### src/rtl/booth_pkg.sv
// Shared definitions for the Booth multiplier family: digit and FSM
// encodings plus radix-4 recoding helpers. The parallel encoder uses the
// same package.
package booth_pkg;

    // Radix-4 Booth digit selected from one overlapping multiplier triplet
    typedef enum logic [2:0] {
        ZERO,
        POS1,
        POS2,
        NEG2,
        NEG1
    } booth_digit_t;

    // Sequencer states of the iterative multiplier
    typedef enum logic [1:0] {
        IDLE,
        RUN,
        DONE
    } mult_state_t;

    // Number of radix-4 digits needed to cover a signed operand of 'width' bits
    function automatic int num_groups(input int width);
        return (width + 1) / 2;
    endfunction

    // Recode one triplet {b[2i+2], b[2i+1], b[2i]} into its Booth digit
    function automatic booth_digit_t booth_decode(input logic [2:0] t);
        booth_digit_t d;
        case (t)
            3'b001, 3'b010: d = POS1;
            3'b011:         d = POS2;
            3'b100:         d = NEG2;
            3'b101, 3'b110: d = NEG1;
            default:        d = ZERO;
        endcase
        return d;
    endfunction

endpackage

### src/rtl/booth_mult_seq_if.sv
// Operand/result bus of the iterative Booth multiplier.
//
// Handshake rules (both channels):
//   - A transfer happens on a rising clk edge where valid && ready are both 1.
//   - Once valid is raised it stays high, with its payload unchanged, until the
//     transfer edge. ready may be raised or lowered at any time and never
//     depends combinationally on valid.
//   - Input channel:  in_valid/in_ready carry multiplicand and multiplier.
//   - Output channel: out_valid/out_ready carry product.
// busy and state are status outputs; state exposes the sequencer encoding.
interface booth_mult_seq_if #(
    parameter int DATA_WIDTH = 32
);
    import booth_pkg::*;

    logic                      in_valid;
    logic                      in_ready;
    logic [DATA_WIDTH-1:0]     multiplicand;
    logic [DATA_WIDTH-1:0]     multiplier;
    logic                      out_valid;
    logic                      out_ready;
    logic [2*DATA_WIDTH-1:0]   product;
    logic                      busy;
    mult_state_t               state;

    // Multiplier side
    modport slave (
        input  in_valid,
        input  multiplicand,
        input  multiplier,
        input  out_ready,
        output in_ready,
        output out_valid,
        output product,
        output busy,
        output state
    );

    // Issuing stage / result consumer side
    modport master (
        output in_valid,
        output multiplicand,
        output multiplier,
        output out_ready,
        input  in_ready,
        input  out_valid,
        input  product,
        input  busy,
        input  state
    );

endinterface

### src/rtl/booth_digit_select.sv
// Combinational Booth digit selection: maps one multiplier triplet to the
// signed multiple of A (0, +-A, +-2A), already at accumulator width.
module booth_digit_select #(
    parameter int DATA_WIDTH = 32
) (
    input  logic [2:0]              triplet,
    input  logic [2*DATA_WIDTH-1:0] a,
    output logic [2*DATA_WIDTH-1:0] term
);
    import booth_pkg::*;

    localparam int PW = 2 * DATA_WIDTH;

    logic [PW-1:0] a2;

    assign a2 = {a[PW-2:0], 1'b0};

    // Pick the multiple of A named by the recoded digit (two's complement negate)
    always_comb begin
        term = '0;
        case (booth_decode(triplet))
            POS1:    term = a;
            POS2:    term = a2;
            NEG2:    term = -a2;
            NEG1:    term = -a;
            default: term = '0;
        endcase
    end

endmodule

### src/rtl/booth_mult_seq.sv
// Iterative signed radix-4 Booth multiplier. One Booth digit is retired per
// clock into a 2*DATA_WIDTH accumulator; latency is num_groups(DATA_WIDTH)
// cycles from operand acceptance to out_valid.
//
// Instead of shifting each term by 2*i, the latched multiplicand is shifted
// left by two and the extended multiplier right by two every RUN cycle, so the
// active triplet is always b_reg[2:0] and the selected term is already aligned.
// Truncation of the shifted multiplicand is harmless: the sum is taken
// modulo 2^(2*DATA_WIDTH) anyway.
//
// The interface instance must be parameterised with the same DATA_WIDTH.
module booth_mult_seq #(
    parameter int DATA_WIDTH = 32
) (
    input  logic            clk,
    input  logic            rst,
    booth_mult_seq_if.slave bus
);
    import booth_pkg::*;

    localparam int PW = 2 * DATA_WIDTH;
    localparam int NG = num_groups(DATA_WIDTH);
    // Extended multiplier: {sign pad if odd width, B, 1'b0}
    localparam int BW = 2 * NG + 1;
    localparam int CW = (NG > 1) ? $clog2(NG) : 1;
    localparam logic [CW-1:0] LAST_CNT = CW'(NG - 1);

    mult_state_t   state_q;
    mult_state_t   state_d;
    logic          load;
    logic          step;
    logic          last;

    logic [PW-1:0] a_ext;
    logic [BW-1:0] b_ext;
    logic [PW-1:0] a_reg;
    logic [BW-1:0] b_reg;
    logic [PW-1:0] acc;
    logic [PW-1:0] term;
    logic [CW-1:0] cnt;

    // Sign-extend both operands into their working formats for the load
    always_comb begin
        a_ext                   = {PW{bus.multiplicand[DATA_WIDTH-1]}};
        a_ext[DATA_WIDTH-1:0]   = bus.multiplicand;
        b_ext                   = {BW{bus.multiplier[DATA_WIDTH-1]}};
        b_ext[DATA_WIDTH:1]     = bus.multiplier;
        b_ext[0]                = 1'b0;
    end

    assign last = (cnt == LAST_CNT);

    // Sequencer state register
    always_ff @(posedge clk or posedge rst) begin
        if (rst) begin
            state_q <= IDLE;
        end else begin
            state_q <= state_d;
        end
    end

    // Sequencer next state and datapath strobes
    always_comb begin
        state_d = state_q;
        load    = 1'b0;
        step    = 1'b0;
        case (state_q)
            IDLE: begin
                if (bus.in_valid) begin
                    load    = 1'b1;
                    state_d = RUN;
                end
            end
            RUN: begin
                step = 1'b1;
                if (last) begin
                    state_d = DONE;
                end
            end
            DONE: begin
                if (bus.out_ready) begin
                    state_d = IDLE;
                end
            end
            default: state_d = IDLE;
        endcase
    end

    booth_digit_select #(
        .DATA_WIDTH(DATA_WIDTH)
    ) u_digit_select (
        .triplet(b_reg[2:0]),
        .a      (a_reg),
        .term   (term)
    );

    // Operand latch, per-digit shift and accumulate, digit counter
    always_ff @(posedge clk or posedge rst) begin
        if (rst) begin
            a_reg <= '0;
            b_reg <= '0;
            acc   <= '0;
            cnt   <= '0;
        end else if (load) begin
            a_reg <= a_ext;
            b_reg <= b_ext;
            acc   <= '0;
            cnt   <= '0;
        end else if (step) begin
            acc   <= acc + term;
            a_reg <= {a_reg[PW-3:0], 2'b00};
            b_reg <= {2'b00, b_reg[BW-1:2]};
            cnt   <= cnt + CW'(1);
        end
    end

    // All outputs decode registered state only
    assign bus.in_ready  = (state_q == IDLE);
    assign bus.out_valid = (state_q == DONE);
    assign bus.busy      = (state_q != IDLE);
    assign bus.product   = acc;
    assign bus.state     = state_q;

endmodule

### src/flat_wrapper.sv
// flat-port wrapper written by rule: the top's interface ports become plain ports
module booth_mult_seq_flat import booth_pkg::*;
#(
    parameter int DATA_WIDTH = 32
)
  (clk, rst, bus_in_valid, bus_multiplicand, bus_multiplier, bus_out_ready, bus_in_ready, bus_out_valid, bus_product, bus_busy, bus_state);
  booth_mult_seq_if #(.DATA_WIDTH(DATA_WIDTH)) bus_i ();
  input  logic clk;
  input  logic rst;
  input wire logic [$bits(bus_i.in_valid)-1:0] bus_in_valid;
  input wire logic [$bits(bus_i.multiplicand)-1:0] bus_multiplicand;
  input wire logic [$bits(bus_i.multiplier)-1:0] bus_multiplier;
  input wire logic [$bits(bus_i.out_ready)-1:0] bus_out_ready;
  output wire logic [$bits(bus_i.in_ready)-1:0] bus_in_ready;
  output wire logic [$bits(bus_i.out_valid)-1:0] bus_out_valid;
  output wire logic [$bits(bus_i.product)-1:0] bus_product;
  output wire logic [$bits(bus_i.busy)-1:0] bus_busy;
  output wire logic [$bits(bus_i.state)-1:0] bus_state;
  assign bus_i.in_valid = bus_in_valid;
  assign bus_i.multiplicand = bus_multiplicand;
  assign bus_i.multiplier = bus_multiplier;
  assign bus_i.out_ready = bus_out_ready;
  assign bus_in_ready = bus_i.in_ready;
  assign bus_out_valid = bus_i.out_valid;
  assign bus_product = bus_i.product;
  assign bus_busy = bus_i.busy;
  assign bus_state = bus_i.state;
  booth_mult_seq #(.DATA_WIDTH(DATA_WIDTH)) u_core (.clk(clk), .rst(rst), .bus(bus_i));
endmodule
### config.mk
export PLATFORM = ihp-sg13g2
export DESIGN_NAME = booth_mult_seq_flat
export DESIGN_NICKNAME = d
export VERILOG_FILES = /design/src/rtl/booth_pkg.sv /design/src/rtl/booth_mult_seq_if.sv /design/src/rtl/booth_digit_select.sv /design/src/rtl/booth_mult_seq.sv /design/src/flat_wrapper.sv
export SDC_FILE = /design/constraint.sdc
export NUM_CORES = 1
export LEC_CHECK = 0
export BUFFER_PORTS_ARGS = -buffer_cell sg13g2_buf_2
export CAP_MARGIN = 20
export CELL_PAD_IN_SITES_DETAIL_PLACEMENT = 1
export CELL_PAD_IN_SITES_GLOBAL_PLACEMENT = 2
export CORE_UTILIZATION = 40
export DETAILED_ROUTE_END_ITERATION = 7
export PLACE_DENSITY_LB_ADDON = 0.2
export SYNTH_ARGS = -nofsm -noshare
export SYNTH_HDL_FRONTEND = slang
export SYNTH_HIERARCHICAL = 1
export SYNTH_SLANG_ARGS = --single-unit
export TNS_END_PERCENT = 50
### constraint.sdc
create_clock -name clk -period 10.4 [get_ports clk]
set_input_delay 0 -clock clk [delete_from_list [all_inputs] [get_ports clk]]
set_output_delay 0 -clock clk [all_outputs]
set_load 0.02 [all_outputs]
# Yosys cells after proc, flatten, opt, wreduce, memory -nomap -nowiden
# Index checks and enable logic that the tools add are counted.
[word_totals]
input_bits = 68
ff_bits = 167
output_inout_bits = 69
mem_bits_rw = 0
rom_bits = 0
latchBits = 0
wordCells = 48
n_memories = 0
[classes]
n_reduce_logical = 6
n_eq_ne = 16
addsub = 4
bitwise = 0
n_mux = 17
n_mul = 0
shifts = 0
order_cmp = 0
n_div = 0
[ops]
columns = ["operator", "count"]
rows = [
  ["64-bit two-way mux", 4],
  ["64-bit case mux with 4 select lines", 1],
  ["64-bit negator", 2],
  ["33-bit two-way mux", 2],
  ["64-bit adder", 1],
  ["3-bit by 2-bit equality test with 1-bit output, second input constant", 4],
  ["3-bit equality test, second input constant", 4],
  ["3-bit case mux with 4 select lines", 1],
  ["4-bit two-way mux", 2],
  ["3-bit by 1-bit equality test with 1-bit output, second input constant", 2],
  ["2-bit two-way mux", 3],
  ["2-bit case mux with 3 select lines", 1],
  ["4-bit by 1-bit adder with 4-bit output, second input constant", 1],
  ["4-bit equality test, second input constant", 1],
  ["2-bit inequality test, second input constant", 2],
  ["2-bit nonzero test", 2],
  ["2-bit OR reduction", 2],
  ["1-bit two-way mux", 3],
  ["3-bit AND reduction", 1],
  ["2-bit by 1-bit equality test with 1-bit output, second input constant", 1],
  ["2-bit equality test, second input constant", 1],
  ["2-bit zero test", 1],
  ["2-bit by 1-bit inequality test with 1-bit output, second input constant", 1],
]

# Longest topological paths before layout
[depth]
word_depth = 8
depth_mapped = 27
ltp_nobuf = 20

# By module
# The synthesis kept the hierarchy.
[by_module_without_submodules]
columns = ["mod", "cells_each", "n_inst", "area_each_um2"]
rows = [
  ["booth_mult_seq", 1542, 1, 21017.3],
  ["booth_digit_select", 857, 1, 8587.4],
]

# Least setup slack after synthesis
# No wires, ideal clock.
[synth_timing]
path_kind = "reg-to-reg"
startpoint = "register u_core.a_reg[0]"
endpoint = "register u_core.acc[52] (netlist: u_core/bus.product[52])"
slack_ns = 7.051
t_arrival_ns = 3.230
path_stages_with_launch = 27
setup_ns = 0.119
required_ns = 10.281
path_cell_list = "dfrbpq_1 > buf_16 > nor4_2 > and2_1 > buf_2 > nand4_1 > buf_4 > or2_1 > buf_2 > a221oi_1 > a21oi_1 > a22oi_1 > buf_1 > xnor2_1 > or4_1 > or3_1 > buf_2 > nor3_1 > and4_1 > a221oi_1 > o21ai_1 > buf_4 > nand3_1 > and4_1 > xor2_1 > a21o_2 > a21o_1"
[synth_between]
elab_chain_cells = 5
word_cells_on_any_way = 6
classes_between = "add/sub: 3; mux: 3"
[synth_rtl]
columns = ["element", "line", "text"]
rows = [
  ["from (decl)", "booth_mult_seq.sv:36", "logic [PW-1:0] a_reg;"],
  ["from (signal assigned)", "booth_mult_seq.sv:105", "a_reg <= a_ext;"],
  ["from (signal assigned)", "booth_mult_seq.sv:111", "a_reg <= {a_reg[PW-3:0], 2'b00};"],
  ["64-bit negator (on tied branches)", "booth_digit_select.sv:25, booth_digit_select.sv:24", ""],
  ["64-bit case mux with 4 select lines (*)", "booth_digit_select.sv:21", "case (booth_decode(triplet))"],
  ["net u_core.term[27]", "booth_mult_seq.sv:39", "logic [PW-1:0] term;"],
  ["64-bit adder (*)", "booth_mult_seq.sv:110", "acc <= acc + term;"],
  ["64-bit two-way mux (*)", "booth_mult_seq.sv:109", "end else if (step) begin"],
  ["64-bit two-way mux (*)", "booth_mult_seq.sv:104", "end else if (load) begin"],
  ["to (signal assigned)", "booth_mult_seq.sv:110", ""],
  ["to (decl)", "booth_mult_seq.sv:38", "logic [PW-1:0] acc;"],
]
# Mark *: on every way through the listed nets, which the timed path passes. The rest lies on a longest branch. The select of a mux whose other input is x is not followed.
# A chain may end at the register's enable or synchronous reset.

# Final worst setup path
[layout_timing]
startpoint = "register u_core.a_reg[3]"
endpoint = "register u_core.acc[49] (netlist: u_core/bus.product[49])"
# The elaborated chain is that of the path after synthesis.

==> flow_metrics.py <==
metrics = {
    "timing": {
        "whs_ns": 0.139,
        "finalClockSkew_ns": 0.0272,
        "fin_crit_ns": 4.43,
        "fmax_mhz": 226,
        "setup_tns_ns": 0,
        "slew_headroom": 0.767,
        "timing.final.ws_setup_ns": 5.97,
        "worstMarginPinSlew_ns": 0.585,
        "hold_viol_final": 0,
        "drv_fanout": 1,
        "final_max_slew_viol_count": 0,
        "post-route-period-util": 0.426,
        "rsz0062_at_grt": "false",
        "setup_viol_count_final": 0,
    },
    "critical_path": {
        "r2r-start": "u_core/a_reg[3]",
        "worstPathMaxFanout": 8,
        "ff2ff_path_depth": 21,
        "r2r-end": "u_core/bus.product[49]",
        "crit_required_ns": 10.66,
        "endpoint_kind": "register",
        "cp-start-kind": "register",
        "critical_path_arrival_ns": 4.70,
        "rrSetupSlack_ns": 5.97,
        "crit_type": "reg2reg",
    },
    "global_routing": {
        "grt_pass1_vias": 18000,
        "grt_usage": 0.116,
        "grt_max_degree": 17,
        "antenna_found_initial": 0,
        "grt-ovfl-total": 0,
        "grt_pass1_wl_um": 129000,
    },
    "clock_network": {
        "cts_num_sinks": 167,
        "cts_resized": 0,
        "cts_tree": "done",
        "clk_pin_slew_ns": 0.03,
        "htree_levels": 5,
        "cts_buffers": 49,
        "cts.root.buffer_cell": "buf_8",
        "clk_path_buf_depth": 3,
        "insertion_delay_ns": 0.40,
    },
    "min_path": {
        "hold_path.startpoint": "bus_multiplicand[13]",
        "worst_hold_path_type": "in2reg",
        "min_path_cells": 4,
        "worstHoldEndpoint": "u_core/a_reg[13]",
    },
    "floorplanning": {
        "rows": 71,
        "tap_cells": 0,
        "die_h_um": 307,
        "coreArea_mm2": 0.0729,
        "initial_utilization": 0.406,
        "ioPinCount": 137,
        "fp.dieW_um": 307,
        "dieArea_mm2": 0.0943,
    },
    "logic_synthesis": {
        "ys_seq_area_frac": 0.276,
        "synth_cells": 2399,
        "synth_nets": 2467,
        "synth_top_area_share": 0.276,
        "synth_area_leaders": "dfrbpq_1 28%, o21ai_1 11%, a21oi_1 5.5%",
        "ys.warnings.count": 5,
        "ys_seq_elements": 167,
        "syn_area_per_cell_um2": 12.3,
        "netlist_area_mm2": 0.0296,
        "yosysTopAreaCell": "dfrbpq_1",
        "synth_cell_types": 39,
    },
    "layout": {
        "layout.nets": 2664,
        "layout-drive-gt1-share": 0.0846,
        "utilization": 0.445,
        "regArea_mm2": 0.00818,
        "n_antenna_cell": 0,
        "syn_to_final_growth_pct": 9.63,
        "n_fill_cell": 5440,
        "multi_input_area_mm2": 0.0181,
    },
    "route": {
        "drc_errors": 0,
        "drt_iter0_drc": 1237,
        "viasPerCell": 6.80,
        "vias": 17700,
        "ant_nets": 0,
        "wl_um": 84600,
        "wl_per_cell_um": 32.5,
        "firstDrtPassIters": 5,
    },
    "flow_run": {
        "max_cap_viol_count": 0,
    },
    "place": {
        "dp_slack_ns": 6.03,
        "gp_congestion": 0.505,
        "port_buffers": 136,
        "dp_hpwl_um": 67000,
    },
    "outcome": {
        "violations": "fanout limit",
        "status": "complete, but fails checks",
    },
}
how the worst max path moves through the flow:
| stage | depth (start not counted) | endpoint | slack [ns] | from |
|---|---|---|---|---|
| detailed placement | 21 | u_core/bus.product[52] | 6.03 | u_core/a_reg[3] |
| finish | 21 | u_core/bus.product[49] | 5.97 | u_core/a_reg[3] |
| floorplan | 26 | u_core/bus.product[52] | 7.05 | u_core/a_reg[0] |
| CTS | 21 | u_core/bus.product[52] | 5.99 | u_core/a_reg[3] |
| global placement | 21 | u_core/bus.product[52] | 6.21 | u_core/a_reg[3] |
| global route | 21 | u_core/bus.product[49] | 5.65 | u_core/a_reg[3] |
cells in the mapped netlist, drive strengths merged:
cell,number
a21oi,184
dfrbpq,167
a221oi,46
nand2b,63
nor2b,42
inv,110
xnor2,99
buf,299
o21ai,374
xor2,43
or4,10
mux2,7
nor3,67
nand4,44
or2,44
and3,16
and4,11
a22oi,119
nand3,96
nand3b,14
nor2,166
a21o,61
nor4,33
and2,50
nand2,217
or3,17
critical path, cell delays in order (launching register included):
cell      delay (ns)
dfrbpq_1        0.24
nor4_2          0.30
and2_1          0.20
buf_1           0.19
nand4_1         0.28
buf_1           0.22
or2_1           0.18
a221oi_1        0.16
a21oi_1         0.06
a22oi_1         0.25
xnor2_1         0.14
or4_1           0.23
or3_1           0.26
nor3_1          0.14
and4_1          0.19
a221oi_1        0.20
o21ai_1         0.41
a221oi_1        0.11
nor2b_1         0.10
xnor2_1         0.18
a21o_1          0.17
a21o_1          0.10
cells by family (layout without fill, tap and decap cells):
family / Yosys count / count (layout) / share of synthesized area
compound gates: 784 / 784 / 0.264
xor+xnor: 142 / 142 / 0.0696
buf+inv: 409 / 611 / 0.114
flops: 167 / 167 / 0.276
mux: 7 / 7 / 0.00429
simple gates: 890 / 890 / 0.272
per-stage QoR:
step / std cells / area, um^2
finish: 2601 / 32500
floorplan: 2399 / 29600
global placement: 2478 / 29800
global route: 2601 / 32500
CTS: 2601 / 32500
detailed placement: 2478 / 29800
layout by cell type (no fill, tap or decap), types with 61 or more instances in the layout:
cell type        n
o21ai_1        374
buf_1          242
nand2_1        215
a21oi_1        181
dfrbpq_1       167
nor2_1         164
buf_2          136
a22oi_1        119
inv_1          117
xnor2_1         99
nand3_1         96
dlygate4sd3_1   67
nand2b_1        63
nor3_1          61
metal layers:
metal   global-route usage  wire [um]
Metal2               0.277      43000
Metal3               0.191      38600
Metal4             0.00284       2940
Metal5                   0         58
what timing repair did:
action                                  4_1_cts  5_1_grt
setup buffers                                 0        0
hold endpoints to repair                     83        0
hold buffers                                 67        0
endpoints found under the setup margin        0        0
area by class of cell:
| cell class | count | area share |
|---|---|---|
| Sequential cell | 167 | 0.252 |
| Timing Repair Buffer | 445 | 0.126 |
| Clock buffer | 49 | 0.0463 |
| Multi-Input combinational cell | 1823 | 0.556 |
| Inverter | 110 | 0.0184 |
| Clock inverter | 7 | 0.00117 |
Power is not shown: default switching activity piles up to over one toggle a cycle in this logic, so the estimate is an artifact.
